[src/rtl/ka_pkg.sv]
// rtl/ka_pkg.sv - shared Karatsuba sub-operand indices, splitter states and width helper
package ka_pkg;

    localparam logic [1:0] KA_IDX_LO  = 2'd0;
    localparam logic [1:0] KA_IDX_MID = 2'd1;
    localparam logic [1:0] KA_IDX_HI  = 2'd2;

    typedef enum logic [1:0] {
        KA_IDLE     = 2'd0,
        KA_EMIT_LO  = 2'd1,
        KA_EMIT_MID = 2'd2,
        KA_EMIT_HI  = 2'd3
    } ka_state_t;

    function automatic int ka_half_width(input int n);
        return (n + 1) / 2;
    endfunction

endpackage

[src/rtl/ka_operand_splitter_if.sv]
// rtl/ka_operand_splitter_if.sv - operand-in / sub-operand-out handshake bundle of the splitter
interface ka_operand_splitter_if #(
    parameter int N = 93
);
    import ka_pkg::*;

    localparam int H = ka_half_width(N);

    logic         in_valid;
    logic         in_ready;
    logic [N-1:0] in_a;
    logic [N-1:0] in_b;
    logic         out_valid;
    logic         out_ready;
    logic [H-1:0] out_a;
    logic [H-1:0] out_b;
    logic [1:0]   out_idx;
    logic         out_last;
    logic         busy;

    modport master (
        output in_valid, in_a, in_b, out_ready,
        input  in_ready, out_valid, out_a, out_b, out_idx, out_last, busy
    );

    modport slave (
        input  in_valid, in_a, in_b, out_ready,
        output in_ready, out_valid, out_a, out_b, out_idx, out_last, busy
    );

endinterface

[src/rtl/ka_split_halves.sv]
// rtl/ka_split_halves.sv - split an N-bit GF(2) polynomial into low, high and low^high halves
module ka_split_halves
    import ka_pkg::*;
#(
    parameter int N = 93
) (
    input  logic [N-1:0]                  x,
    output logic [ka_half_width(N)-1:0]   x_lo,
    output logic [ka_half_width(N)-1:0]   x_hi,
    output logic [ka_half_width(N)-1:0]   x_mid
);

    localparam int H = ka_half_width(N);
    localparam int L = N - H;

    // High half is zero-extended to H bits; its top bit stays 0 for odd N.
    always_comb begin
        x_lo         = x[H-1:0];
        x_hi         = '0;
        x_hi[L-1:0]  = x[N-1:H];
        x_mid        = x_lo ^ x_hi;
    end

endmodule

[src/rtl/ka_operand_splitter.sv]
// rtl/ka_operand_splitter.sv - issues (A0,B0), (A0^A1,B0^B1), (A1,B1) for one latched operand pair
module ka_operand_splitter
    import ka_pkg::*;
#(
    parameter int N = 93
) (
    input  logic                  clk,
    input  logic                  rst_n,
    ka_operand_splitter_if.slave  bus
);

    localparam int H = ka_half_width(N);

    ka_state_t    state;
    ka_state_t    state_nx;
    logic         ready_en;
    logic [N-1:0] a_q;
    logic [N-1:0] b_q;
    logic [H-1:0] a_lo, a_hi, a_mid;
    logic [H-1:0] b_lo, b_hi, b_mid;
    logic [H-1:0] out_a_q, out_b_q;
    logic [1:0]   out_idx_q;
    logic         out_last_q;
    logic [H-1:0] nx_a, nx_b;
    logic [1:0]   nx_idx;
    logic         accept;
    logic         handshake;
    logic         in_ready_c;
    logic         out_valid_c;

    ka_split_halves #(.N(N)) u_split_a (.x(a_q), .x_lo(a_lo), .x_hi(a_hi), .x_mid(a_mid));
    ka_split_halves #(.N(N)) u_split_b (.x(b_q), .x_lo(b_lo), .x_hi(b_hi), .x_mid(b_mid));

    assign accept    = bus.in_valid && in_ready_c;
    assign handshake = out_valid_c && bus.out_ready;

    // State register; ready_en keeps in_ready low until the first clock after reset release.
    always_ff @(posedge clk or negedge rst_n) begin
        if (!rst_n) begin
            state    <= KA_IDLE;
            ready_en <= 1'b0;
        end else begin
            state    <= state_nx;
            ready_en <= 1'b1;
        end
    end

    // Next-state: advance one sub-pair per handshake, chaining straight into a new pair from EMIT_HI.
    always_comb begin
        state_nx = state;
        unique case (state)
            KA_IDLE:     if (accept)    state_nx = KA_EMIT_LO;
            KA_EMIT_LO:  if (handshake) state_nx = KA_EMIT_MID;
            KA_EMIT_MID: if (handshake) state_nx = KA_EMIT_HI;
            KA_EMIT_HI: begin
                if (accept)         state_nx = KA_EMIT_LO;
                else if (handshake) state_nx = KA_IDLE;
            end
            default:                state_nx = KA_IDLE;
        endcase
    end

    // FSM outputs; out_ready reaches in_ready only through the EMIT_HI term.
    always_comb begin
        out_valid_c = (state != KA_IDLE);
        in_ready_c  = ready_en && ((state == KA_IDLE) ||
                                   ((state == KA_EMIT_HI) && bus.out_ready));
    end

    // Select the sub-pair belonging to the state being entered; the low pair comes off the input directly.
    always_comb begin
        nx_a   = '0;
        nx_b   = '0;
        nx_idx = KA_IDX_LO;
        unique case (state_nx)
            KA_EMIT_LO: begin
                nx_a   = bus.in_a[H-1:0];
                nx_b   = bus.in_b[H-1:0];
                nx_idx = KA_IDX_LO;
            end
            KA_EMIT_MID: begin
                nx_a   = a_mid;
                nx_b   = b_mid;
                nx_idx = KA_IDX_MID;
            end
            KA_EMIT_HI: begin
                nx_a   = a_hi;
                nx_b   = b_hi;
                nx_idx = KA_IDX_HI;
            end
            default: begin
                nx_a   = '0;
                nx_b   = '0;
                nx_idx = KA_IDX_LO;
            end
        endcase
    end

    // Latch operands on accept and reload the output registers only when the state moves.
    always_ff @(posedge clk or negedge rst_n) begin
        if (!rst_n) begin
            a_q        <= '0;
            b_q        <= '0;
            out_a_q    <= '0;
            out_b_q    <= '0;
            out_idx_q  <= KA_IDX_LO;
            out_last_q <= 1'b0;
        end else begin
            if (accept) begin
                a_q <= bus.in_a;
                b_q <= bus.in_b;
            end
            if (accept || handshake) begin
                out_a_q    <= nx_a;
                out_b_q    <= nx_b;
                out_idx_q  <= nx_idx;
                out_last_q <= (state_nx == KA_EMIT_HI);
            end
        end
    end

    assign bus.in_ready  = in_ready_c;
    assign bus.out_valid = out_valid_c;
    assign bus.busy      = out_valid_c;
    assign bus.out_a     = out_a_q;
    assign bus.out_b     = out_b_q;
    assign bus.out_idx   = out_idx_q;
    assign bus.out_last  = out_last_q;

endmodule
[src/flat_wrapper.sv]
// flat-port wrapper written by rule: the top's interface ports become plain ports
module ka_operand_splitter_flat import ka_pkg::*;
#(
    parameter int N = 93
)
  (clk, rst_n, bus_in_valid, bus_in_a, bus_in_b, bus_out_ready, bus_in_ready, bus_out_valid, bus_out_a, bus_out_b, bus_out_idx, bus_out_last, bus_busy);
  ka_operand_splitter_if #(.N(N)) bus_i ();
  input  logic clk;
  input  logic rst_n;
  input wire logic [$bits(bus_i.in_valid)-1:0] bus_in_valid;
  input wire logic [$bits(bus_i.in_a)-1:0] bus_in_a;
  input wire logic [$bits(bus_i.in_b)-1:0] bus_in_b;
  input wire logic [$bits(bus_i.out_ready)-1:0] bus_out_ready;
  output wire logic [$bits(bus_i.in_ready)-1:0] bus_in_ready;
  output wire logic [$bits(bus_i.out_valid)-1:0] bus_out_valid;
  output wire logic [$bits(bus_i.out_a)-1:0] bus_out_a;
  output wire logic [$bits(bus_i.out_b)-1:0] bus_out_b;
  output wire logic [$bits(bus_i.out_idx)-1:0] bus_out_idx;
  output wire logic [$bits(bus_i.out_last)-1:0] bus_out_last;
  output wire logic [$bits(bus_i.busy)-1:0] bus_busy;
  assign bus_i.in_valid = bus_in_valid;
  assign bus_i.in_a = bus_in_a;
  assign bus_i.in_b = bus_in_b;
  assign bus_i.out_ready = bus_out_ready;
  assign bus_in_ready = bus_i.in_ready;
  assign bus_out_valid = bus_i.out_valid;
  assign bus_out_a = bus_i.out_a;
  assign bus_out_b = bus_i.out_b;
  assign bus_out_idx = bus_i.out_idx;
  assign bus_out_last = bus_i.out_last;
  assign bus_busy = bus_i.busy;
  ka_operand_splitter #(.N(N)) u_core (.clk(clk), .rst_n(rst_n), .bus(bus_i));
endmodule
[config.mk]
export PLATFORM = ihp-sg13g2
export DESIGN_NAME = ka_operand_splitter_flat
export DESIGN_NICKNAME = d
export VERILOG_FILES = /design/src/rtl/ka_pkg.sv /design/src/rtl/ka_operand_splitter_if.sv /design/src/rtl/ka_split_halves.sv /design/src/rtl/ka_operand_splitter.sv /design/src/flat_wrapper.sv
export SDC_FILE = /design/constraint.sdc
export NUM_CORES = 1
export LEC_CHECK = 0
export ABC_AREA = 1
export BUFFER_PORTS_ARGS = -buffer_cell sg13g2_buf_1
export CORE_MARGIN = 25
export CORE_UTILIZATION = 35
export CTS_BUF_LIST = sg13g2_buf_8 sg13g2_buf_16
export CTS_CLUSTER_SIZE = 4
export DETAILED_ROUTE_END_ITERATION = 16
export GPL_ROUTABILITY_DRIVEN = 0
export SYNTH_ARGS = -nofsm -noshare
export SYNTH_HDL_FRONTEND = slang
export SYNTH_HIERARCHICAL = 1
export SYNTH_SLANG_ARGS = --single-unit
[constraint.sdc]
create_clock -name clk -period 1.74 [get_ports clk]
set_input_delay 0.087 -clock clk [delete_from_list [all_inputs] [get_ports clk]]
set_output_delay 0.087 -clock clk [all_outputs]
set_load 0.01 [all_outputs]
==> impl_metrics.sql, run 1 <==
INSERT INTO impl_metrics (metric_group, metric, value, unit) VALUES
('status', 'outcome', 'finished with violations', ''),
('status', 'violated_checks', 'fanout limit', ''),
('clock_network', 'htree_levels', '4', ''),
('die', 'design.die.area', '105000', 'sq um'),
('pwr', 'leakagePower', '2680', 'nW'),
('critical_path', 'timing.critical_path.from', 'u_core/state[0]', ''),
('critical_path', 'crit_path_frequent_cell', 'sg13g2_buf_1', ''),
('route', 'detail_route.drc_violations', '0', ''),
('clock_network', 'clk_latency', '0.41', 'ns'),
('critical_path', 'cp_cell_sequence', 'inv_2 > nand2_1 > nand4_1 > buf_1 > buf_2 > buf_1 > buf_1 > buf_1 > mux2_1', ''),
('sta', 'timing_worst_slew_pin_value', '0.257', 'ns'),
('clock_network', 'clkTransAtPathRegs', '0.02', 'ns'),
('critical_path', 'cpLargestDelayFamily', 'buffers and inverters', ''),
('sta', 'timing.final.setup_violations', '0', ''),
('cells_and_area', 'drive_above_1_share', '7.59', '%'),
('placed_design', 'detailedPlacementHpwl', '49.4', 'mm'),
('clock_network', 'clock_tree_from_tritoncts', 'built', ''),
('cells_and_area', 'fillers', '3873', ''),
('min_path', 'worst_hold_path_type', 'input port to async pin', ''),
('critical_path', 'critical_path_buf_inv_count', '6', ''),
('clock_network', 'cts_buffer_count', '89', ''),
('sta', 'count_of_final_hold_check_violations', '0', ''),
('logic_synthesis', 'post_synth.cell_area_avg', '18.1', 'sq um'),
('cells_and_area', 'finish.net_count', '2237', ''),
('critical_path', 'worstPathRequired', '2.02', 'ns'),
('placed_design', 'placedInstanceArea', '28500', 'sq um'),
('clock_network', 'clock_sinks', '285', ''),
('route', 'drt_first_pass_iters', '4', ''),
('die', 'die_height', '323', 'microns'),
('critical_path', 'timing.critical_path.arrival', '1.86', 'ns'),
('pwr', 'total_power', '35.4', 'mW'),
('die', 'coreArea', '73200', 'sq um'),
('critical_path', 'crit-reg2reg-launch', 'u_core/state[0]', ''),
('die', 'n_tap_cell', '0', ''),
('route', 'drt_first_iter_violations', '736', ''),
('die', 'io_pins', '290', ''),
('route', 'drtAntennaViolNets', '0', ''),
('die', 'initial_core_utilization', '35.8', '%'),
('pwr', 'ir_drop', '0.0216', 'V'),
('global_routing', 'globalRouteTotalUtil', '8.31', '%'),
('sta', 'final_min_period_over_clock_period', '90.8', '%'),
('global_routing', 'wire_length_of_the_first_global_routing_pass', '99.4', 'mm'),
('cells_and_area', 'finalInstanceArea', '36000', 'sq um'),
('critical_path', 'critical_path_peak_fanout', '7', ''),
('logic_synthesis', 'syn-num-nets', '1637', ''),
('global_routing', 'antenna_found_initial', '0', ''),
('job', 'max_cap_violations', '0', ''),
('logic_synthesis', 'synth_area', '26200', 'sq um'),
('cells_and_area', 'mostFrequentLayoutCell', 'sg13g2_buf_1', ''),
('cells_and_area', 'mostFrequentLayoutCells', 'sg13g2_buf_1 (473), sg13g2_dfrbpq_1 (285), sg13g2_nand3_1 (188), sg13g2_mux2_1 (187), sg13g2_dlygate4sd3_1 (186)', ''),
('route', 'wl', '66.9', 'mm'),
('sta', 'final_period_minus_worst_setup_slack', '1.58', 'ns'),
('global_routing', 'grt_pass1_vias', '13100', ''),
('pwr', 'power_per_cell_area', '981', 'nW/um^2'),
('logic_synthesis', 'syn-instance-count', '1447', ''),
('critical_path', 'critical_path.endpoint_type', 'flop', ''),
('die', 'die_x', '323', 'microns'),
('sta', 'setup_clock_skew_after_layout', '0.00844', 'ns'),
('global_routing', 'grt_max_degree', '17', ''),
('route', 'avgViaCountPerCell', '5.97', ''),
('critical_path', 'max_stage_delay', '0.24', 'ns'),
('die', 'core.rowCount', '71', ''),
('route', 'vias', '12300', ''),
('critical_path', 'critical_path.startpoint_type', 'flop', ''),
('clock_network', 'cts-root-buf', 'sg13g2_buf_8', ''),
('placed_design', 'port_buffers', '289', ''),
('cells_and_area', 'area_growth_syn_to_layout', '37.7', '%'),
('sta', 'maxSlewHeadroom', '89.8', '%'),
('sta', 'fanout_violations', '1', ''),
('clock_network', 'cts_buffer_depth', '3', ''),
('sta', 'report.final.slew_viol_count', '0', ''),
('sta', 'rsz0062_at_grt', 'false', ''),
('sta', 'timing.fmax', '0.633', 'GHz'),
('sta', 'hold_ws', '0.161', 'ns'),
('logic_synthesis', 'ys_warn_count', '6', ''),
('critical_path', 'max_stage_delay_cell_worst_path', 'sg13g2_buf_1', ''),
('critical_path', 'criticalPathCategory', 'flop to flop', ''),
('global_routing', 'globalRoute.totalOverflow', '0', ''),
('route', 'post_drt_wl_per_cell', '32.5', 'microns');
[per-stage QoR]
step	instances	utilization, %	TNS, ns	setup WS (ns)
final	2058	49.2	0	0.160
after global routing	2055	49.2	0	0.0303
after CTS	2055	49.1	0	0.000776
after detailed placement	1769	39.0	-6.30	-0.205
after global placement	1766	39.0	0	0.0692
after floorplan	1447	-	0	0.506
[what timing repair did]
item	in CTS	in global routing
pin swaps	1	1
gates resized for setup	3	19
setup buffers	1	0
hold endpoints to repair	278	0
hold buffers	186	0
setup endpoints to repair	53	76
[path summary, 6_finish.rpt]
| path | slack, ns | cells after the start | end |
|---|---|---|---|
| min | 0.16 | 3 | u_core/b_q[20] |
| max reg2reg | 0.16 | 9 | u_core/a_q[76] |
| min reg2reg | 0.31 | 2 | u_core/bus.out_b[31] |
| max | 0.16 | 9 | u_core/a_q[76] |
| min in group clk | 0.19 | 4 | u_core/b_q[31] |
| max in group asynchronous | 1.12 | 5 | u_core/bus.out_a[39] |
[registers in the layout, summed over array words and instances (netlist names)]
| name | flops |
|---|---|
| u_core/ready_en | 1 |
| u_core/b_q | 93 |
| u_core/bus.out_b | 47 |
| u_core/a_q | 93 |
| u_core/bus.out_a | 47 |
| u_core/bus.out_idx | 2 |
| u_core/state | 2 |
[final cells by class]
class                           count  area (sq um)  area share (%)
Clock buffer                       97          4380            12.2
Timing Repair Buffer              710          7130            19.8
Sequential cell                   285         14000            38.8
Antenna cell                        3          16.3          0.0453
Clock inverter                      2          12.7          0.0353
Tie cell                            3          21.8          0.0604
Inverter                            9          59.9           0.166
Multi-Input combinational cell    949         10400            29.0
[report_power, final]
group	internal, mW	switching [mW]
sequential	13.4	1.52
combinational	4.78	4.79
clock	8.02	2.83
[routing by layer]
layer / vias to the layer above / GRT usage, % / routed length, microns
Metal4: 2 / 0.285 / 1810
Metal5: - / 0 / 6
Metal2: 5716 / 19.8 / 34200
Metal3: 297 / 13.8 / 30900
Metal1: 6275 / - / -
[worst reg2reg max path, stage by stage (launching register included)]
cell and delay (ns):
sg13g2_dfrbpq_1 0.18, sg13g2_inv_2 0.06, sg13g2_nand2_1 0.06, sg13g2_nand4_1 0.08, sg13g2_buf_1 0.09, sg13g2_buf_2 0.13
sg13g2_buf_1 0.20, sg13g2_buf_1 0.24, sg13g2_buf_1 0.22, sg13g2_mux2_1 0.20
Power figures use the tool's default switching activity.
==> run 2, diff against run 1 <==
- CELL_PAD_IN_SITES_DETAIL_PLACEMENT: not set -> 0
- CELL_PAD_IN_SITES_GLOBAL_PLACEMENT: not set -> 1
- HOLD_SLACK_MARGIN: not set -> 0.03
- PLACE_DENSITY_LB_ADDON: not set -> 0.1
==> impl_metrics.sql, run 2 (synthesis results as in run 1) <==
INSERT INTO impl_metrics (metric_group, metric, value, unit) VALUES
('status', 'outcome', 'finished with violations', ''),
('status', 'violated_checks', 'fanout limit', ''),
('route', 'detail_route.drc_violations', '0', ''),
('critical_path', 'worst-r2r-cell-count', '9', ''),
('clock_network', 'clock_sinks', '285', ''),
('critical_path', 'internal_reg_to_reg_setup_slack', '0.12', 'ns'),
('clock_network', 'clkTransAtPathRegs', '0.02', 'ns'),
('route', 'avgViaCountPerCell', '5.79', ''),
('sta', 'timing.fmax', '0.616', 'GHz'),
('route', 'drt_first_iter_violations', '460', ''),
('pwr', 'leakagePower', '2650', 'nW'),
('cells_and_area', 'final_core_utilization', '49.1', '%'),
('min_path', 'whs_path_depth', '4', ''),
('pwr', 'ir_drop', '0.0184', 'V'),
('sta', 'fanout_violations', '1', ''),
('critical_path', 'critical_path.reg2reg.endpoint', 'u_core/b_q[28]', ''),
('cells_and_area', 'mostFrequentLayoutCell', 'sg13g2_buf_1', ''),
('critical_path', 'criticalPathCategory', 'flop to flop', ''),
('die', 'initial_core_utilization', '35.8', '%'),
('cells_and_area', 'drive_above_1_share', '8.01', '%'),
('sta', 'report.final.slew_viol_count', '0', ''),
('cells_and_area', 'reg.largest.list', 'u_core/a_q: 93 flops, u_core/b_q: 93 flops', ''),
('global_routing', 'grt_pass1_vias', '13200', ''),
('global_routing', 'globalRoute.totalOverflow', '0', ''),
('route', 'vias', '11900', ''),
('sta', 'setup_clock_skew_after_layout', '0.00398', 'ns'),
('critical_path', 'timing.critical_path.arrival', '1.90', 'ns'),
('critical_path', 'critical_path_peak_fanout', '8', ''),
('sta', 'final_min_period_over_clock_period', '93.3', '%'),
('sta', 'count_of_final_hold_check_violations', '0', ''),
('sta', 'final_period_minus_worst_setup_slack', '1.62', 'ns'),
('placed_design', 'placed_cells_incl_taps', '1759', ''),
('min_path', 'worstHoldStart', 'bus_out_ready', ''),
('clock_network', 'clk_latency', '0.40', 'ns'),
('die', 'die_x', '323', 'microns'),
('sta', 'maxSlewHeadroom', '87.7', '%'),
('die', 'core.rowCount', '71', ''),
('global_routing', 'wire_length_of_the_first_global_routing_pass', '97.1', 'mm'),
('critical_path', 'max_stage_delay', '0.22', 'ns'),
('global_routing', 'globalRouteTotalUtil', '8.09', '%'),
('clock_network', 'cts_buffer_depth', '3', ''),
('route', 'post_drt_wl_per_cell', '31.6', 'microns'),
('placed_design', 'port_buffers', '289', ''),
('die', 'design.die.area', '105000', 'sq um'),
('cells_and_area', 'finish.net_count', '2229', ''),
('die', 'io_pins', '290', ''),
('route', 'drtAntennaViolNets', '0', ''),
('clock_network', 'cts_buffer_count', '89', ''),
('critical_path', 'worstPathRequired', '2.02', 'ns'),
('min_path', 'timing.hold.worst_endpoint', 'u_core/state[1]', ''),
('route', 'wl_metal4', '474', 'microns'),
('route', 'routed-wl-metal3', '30.9', 'mm'),
('cells_and_area', 'antenna_cells_inserted', '0', ''),
('placed_design', 'detailedPlacementHpwl', '49.6', 'mm'),
('cells_and_area', 'final_cells', '2047', ''),
('job', 'max_cap_violations', '0', ''),
('sta', 'timing.final.setup_violations', '0', ''),
('die', 'die_height', '323', 'microns'),
('clock_network', 'cts-root-buf', 'sg13g2_buf_8', ''),
('min_path', 'worst_hold_path_type', 'input port to flop', ''),
('sta', 'timing_worst_slew_pin_value', '0.308', 'ns'),
('route', 'drt_first_pass_iters', '4', ''),
('clock_network', 'htree_levels', '4', ''),
('critical_path', 'crit-reg2reg-launch', 'u_core/state[1]', ''),
('critical_path', 'cp_cell_sequence', 'nand2_2 > nand2_1 > nand4_1 > buf_2 > buf_1 > buf_1 > buf_1 > buf_1 > mux2_1', ''),
('global_routing', 'grt_max_degree', '17', ''),
('route', 'wl_metal2', '33.4', 'mm'),
('critical_path', 'crit_path_frequent_cell', 'sg13g2_buf_1', ''),
('critical_path', 'critical_path.startpoint_type', 'flop', ''),
('route', 'wl', '64.7', 'mm'),
('cells_and_area', 'area_growth_syn_to_layout', '37.4', '%'),
('global_routing', 'antenna_found_initial', '0', ''),
('pwr', 'power_per_cell_area', '975', 'nW/um^2'),
('cells_and_area', 'mostFrequentLayoutCells', 'sg13g2_buf_1 (455), sg13g2_dfrbpq_1 (285), sg13g2_nand3_1 (188), sg13g2_mux2_1 (187), sg13g2_dlygate4sd3_1 (186)', ''),
('critical_path', 'critical_path.endpoint_type', 'flop', ''),
('die', 'n_tap_cell', '0', ''),
('die', 'coreArea', '73200', 'sq um'),
('clock_network', 'clock_tree_from_tritoncts', 'built', ''),
('critical_path', 'max_stage_delay_cell_worst_path', 'sg13g2_buf_1', ''),
('cells_and_area', 'fillers', '4062', '');
## run 2: critical path, delay by kind of cell, from the launching register on
family	cells	cell delay, ns
buffers and inverters	5	0.83
and+or+nand+nor	3	0.28
DFF	1	0.20
muxes	1	0.18
## run 2: layer usage
metal | GRT usage (%) | vias up | part of all wire [%]
Metal4 | 0.00816 | 0 | 0.73
Metal3 | 14.1 | 98 | 48
Metal2 | 18.7 | 5511 | 52
Metal1 | - | 6247 | -
Metal5 | 0 | - | 0
## run 2: cell type report
| class | instances | area [sq um] | area share (%) |
|---|---|---|---|
| sequential | 285 | 14000 | 38.8 |
| multi-input combinational | 949 | 10400 | 29.0 |
| timing repair buffer | 702 | 7070 | 19.7 |
| clock buffer | 97 | 4380 | 12.2 |
| inverter | 9 | 54.4 | 0.151 |
| tie | 3 | 21.8 | 0.0606 |
| clock inverter | 2 | 12.7 | 0.0353 |
## run 2: worst max-delay path by stage
stage / cells past startpoint / end / slack, ns / startpoint
final: 9 / u_core/b_q[28] / 0.12 / u_core/state[1]
after CTS: 11 / u_core/bus.out_a[16] / 0.03 / u_core/state[0]
after detailed placement: 9 / u_core/a_q[25] / 0.03 / bus_out_ready
after global routing: 13 / u_core/bus.out_a[23] / -0.01 / u_core/state[1]
after global placement: 12 / u_core/bus.out_a[15] / 0.07 / bus_out_ready
after floorplan: 14 / u_core/bus.out_a[3] / 0.51 / u_core/state[0]
## run 2: what timing repair did
action	in CTS	in global routing
endpoints found under the hold margin	276	0
setup buffers	0	3
resized for setup	0	5
setup endpoints to repair	0	137
hold buffers	186	0
## run 2: through the flow
step                      TNS, ns  power [mW]  area [sq um]  setup slack (ns)  hold slack (ns)
after floorplan                 0        21.2         26200             0.506            0.184
after global placement          0        24.1         28500            0.0674            0.278
after detailed placement        0        24.1         28500            0.0329            0.278
after CTS                       0        35.3         35900            0.0275           0.0943
after global routing      -0.0107        36.9         35900          -0.00964            0.122
final                           0        35.0         35900             0.117            0.117
## run 2: report_power, final
group          total [mW]  internal, mW  switching [mW]
logic                9.31          4.72            4.59
registers            14.9          13.4            1.49
clock network        10.8          8.02            2.82
total                35.0          26.2            8.89
==> run 3, diff against run 2 <==
- CORE_UTILIZATION: 35 -> 31
==> impl_metrics.sql, run 3 (synthesis results as in run 1) <==
INSERT INTO impl_metrics (metric_group, metric, value, unit) VALUES
('sta', 'setup_clock_skew_after_layout', '0.00823', 'ns'),
('critical_path', 'critical_path_buf_inv_count', '5', ''),
('sta', 'rsz0062_at_grt', 'false', ''),
('global_routing', 'antenna_found_initial', '0', ''),
('cells_and_area', 'reg.largest.list', 'u_core/a_q: 93 flops, u_core/b_q: 93 flops', ''),
('cells_and_area', 'area_growth_syn_to_layout', '37.4', '%'),
('sta', 'timing.final.setup_violations', '0', ''),
('critical_path', 'worstPathRequired', '1.93', 'ns'),
('placed_design', 'placedInstanceArea', '28500', 'sq um'),
('cells_and_area', 'finish.net_count', '2227', ''),
('critical_path', 'cpLargestDelayFamily', 'buffers and inverters', ''),
('critical_path', 'critical_path.endpoint_type', 'flop', ''),
('sta', 'setup_tns', '0', 'ns'),
('die', 'die_x', '341', 'microns'),
('placed_design', 'placed_cells_incl_taps', '1760', ''),
('placed_design', 'port_buffers', '289', ''),
('job', 'max_cap_violations', '0', ''),
('clock_network', 'cts-root-buf', 'sg13g2_buf_16', ''),
('die', 'initial_core_utilization', '31.4', '%'),
('critical_path', 'crit_path_frequent_cell', 'sg13g2_nand3_1', ''),
('clock_network', 'cts_buffer_depth', '3', ''),
('clock_network', 'htree_levels', '4', ''),
('die', 'die_height', '341', 'microns'),
('global_routing', 'grt_max_degree', '17', ''),
('cells_and_area', 'mostFrequentLayoutCell', 'sg13g2_buf_1', ''),
('route', 'vias', '11800', ''),
('clock_network', 'cts.repair_timing.setup_buffer_count', '0', ''),
('sta', 'final_period_minus_worst_setup_slack', '1.56', 'ns'),
('die', 'coreArea', '83300', 'sq um'),
('global_routing', 'grt_pass1_vias', '13200', ''),
('critical_path', 'timing.critical_path.from', 'u_core/state[1]', ''),
('clock_network', 'cts_buffer_count', '89', ''),
('status', 'outcome', 'finished with violations', ''),
('pwr', 'total_power', '35.2', 'mW'),
('die', 'n_tap_cell', '0', ''),
('critical_path', 'max_stage_delay_cell_worst_path', 'sg13g2_buf_1', ''),
('status', 'violated_checks', 'fanout limit', ''),
('sta', 'timing_worst_slew_pin_value', '0.272', 'ns'),
('sta', 'count_of_final_hold_check_violations', '0', ''),
('critical_path', 'cp_cell_sequence', 'inv_1 > nand2_1 > o21ai_1 > a21oi_2 > buf_8 > inv_2 > nor2_1 > buf_4 > buf_1 > nand3_1 > nand3_1', ''),
('global_routing', 'wire_length_of_the_first_global_routing_pass', '101', 'mm'),
('sta', 'timing.fmax', '0.640', 'GHz'),
('die', 'io_pins', '290', ''),
('route', 'drt_first_pass_iters', '4', ''),
('pwr', 'power_per_cell_area', '980', 'nW/um^2'),
('route', 'drtAntennaViolNets', '0', ''),
('route', 'detail_route.drc_violations', '0', ''),
('route', 'drt_first_iter_violations', '406', ''),
('die', 'core.rowCount', '76', ''),
('global_routing', 'globalRouteTotalUtil', '7.59', '%'),
('clock_network', 'clock_tree_from_tritoncts', 'built', ''),
('cells_and_area', 'final_cells', '2045', ''),
('critical_path', 'crit-reg2reg-launch', 'u_core/state[1]', ''),
('route', 'avgViaCountPerCell', '5.79', ''),
('critical_path', 'critical_path_peak_fanout', '8', ''),
('critical_path', 'max_stage_delay', '0.22', 'ns'),
('critical_path', 'critical_path.startpoint_type', 'flop', ''),
('die', 'design.die.area', '116000', 'sq um'),
('placed_design', 'detailedPlacementHpwl', '51.6', 'mm'),
('pwr', 'ir_drop', '0.0132', 'V'),
('sta', 'maxSlewHeadroom', '89.1', '%'),
('critical_path', 'criticalPathCategory', 'flop to flop', ''),
('global_routing', 'globalRoute.totalOverflow', '0', ''),
('route', 'post_drt_wl_per_cell', '33.1', 'microns'),
('pwr', 'leakagePower', '3270', 'nW'),
('cells_and_area', 'mostFrequentLayoutCells', 'sg13g2_buf_1 (468), sg13g2_dfrbpq_1 (285), sg13g2_nand3_1 (188), sg13g2_mux2_1 (187), sg13g2_dlygate4sd3_1 (186)', ''),
('min_path', 'worst_hold_path_type', 'input port to async pin', ''),
('clock_network', 'clkTransAtPathRegs', '0.02', 'ns'),
('clock_network', 'clock_sinks', '285', ''),
('clock_network', 'clk_latency', '0.32', 'ns'),
('critical_path', 'timing.critical_path.arrival', '1.75', 'ns'),
('route', 'wl', '67.7', 'mm'),
('cells_and_area', 'drive_above_1_share', '7.38', '%'),
('sta', 'fanout_violations', '1', ''),
('sta', 'report.final.slew_viol_count', '0', ''),
('sta', 'final_min_period_over_clock_period', '89.9', '%'),
('cells_and_area', 'finalInstanceArea', '36000', 'sq um'),
('cells_and_area', 'antenna_cells_inserted', '0', '');
-- run 3: cell count changes in the layout (fill, tap and decap cells not counted), sizes merged --
cell and delta:
buf -2
-- run 3: what timing repair did --
item                                    in CTS  in global routing
endpoints found under the setup margin       0                 43
hold buffers                               186                  0
resized for setup                            0                  4
hold endpoints to repair                   239                  0
-- run 3: worst register-to-register path: stages (launching register included) --
cell	delay, ns
sg13g2_dfrbpq_1	0.19
sg13g2_inv_1	0.08
sg13g2_nand2_1	0.10
sg13g2_o21ai_1	0.10
sg13g2_a21oi_2	0.13
sg13g2_buf_8	0.12
sg13g2_inv_2	0.07
sg13g2_nor2_1	0.09
sg13g2_buf_4	0.15
sg13g2_buf_1	0.22
sg13g2_nand3_1	0.13
sg13g2_nand3_1	0.07
-- run 3: per-stage QoR --
| step | util (%) | setup WS, ns | hold WS (ns) |
|---|---|---|---|
| floorplan | - | 0.506 | 0.184 |
| global placement | 34.2 | 0.120 | 0.277 |
| detailed placement | 34.2 | 0.0963 | 0.278 |
| CTS | 43.2 | 0.0677 | 0.0358 |
| global route | 43.2 | 0.000828 | 0.0415 |
| finish | 43.2 | 0.176 | 0.0878 |
-- run 3: final timing paths --
| kind | end | slack [ns] | cells after the start |
|---|---|---|---|
| worst max register to register | u_core/bus.out_b[11] | 0.18 | 11 |
| min in group clk | u_core/a_q[46] | 0.22 | 4 |
| worst max-delay path | u_core/bus.out_b[11] | 0.18 | 11 |
| worst min register to register | u_core/bus.out_b[12] | 0.30 | 2 |
| max in group asynchronous | u_core/b_q[73] | 1.03 | 5 |
| worst min-delay path | u_core/b_q[16] | 0.09 | 2 |
-- run 3: cell type report --
cell class | instances | area [sq um]
fillers | 4899 | 47300
tie cells | 3 | 21.8
multi-input cells | 949 | 10400
clock inverters | 2 | 12.7
repair buffers | 700 | 7060
clock buffers | 97 | 4400
flip-flops and latches | 285 | 14000
inverters | 9 | 56.2
-- run 3: layer usage --
metal / part of all wire [%] / wire, microns / track usage, %
Metal2: 51 / 34600 / 17.6
Metal3: 48 / 32500 / 13.2
Metal4: 0.83 / 560 / 0
Metal5: 0 / 0 / 0
-- run 3: power breakdown --
part | internal, mW | total, mW | switching [mW]
Combinational | 4.73 | 9.40 | 4.66
Sequential | 13.4 | 14.9 | 1.49
Clock | 8.06 | 10.9 | 2.88
Total | 26.2 | 35.2 | 9.03
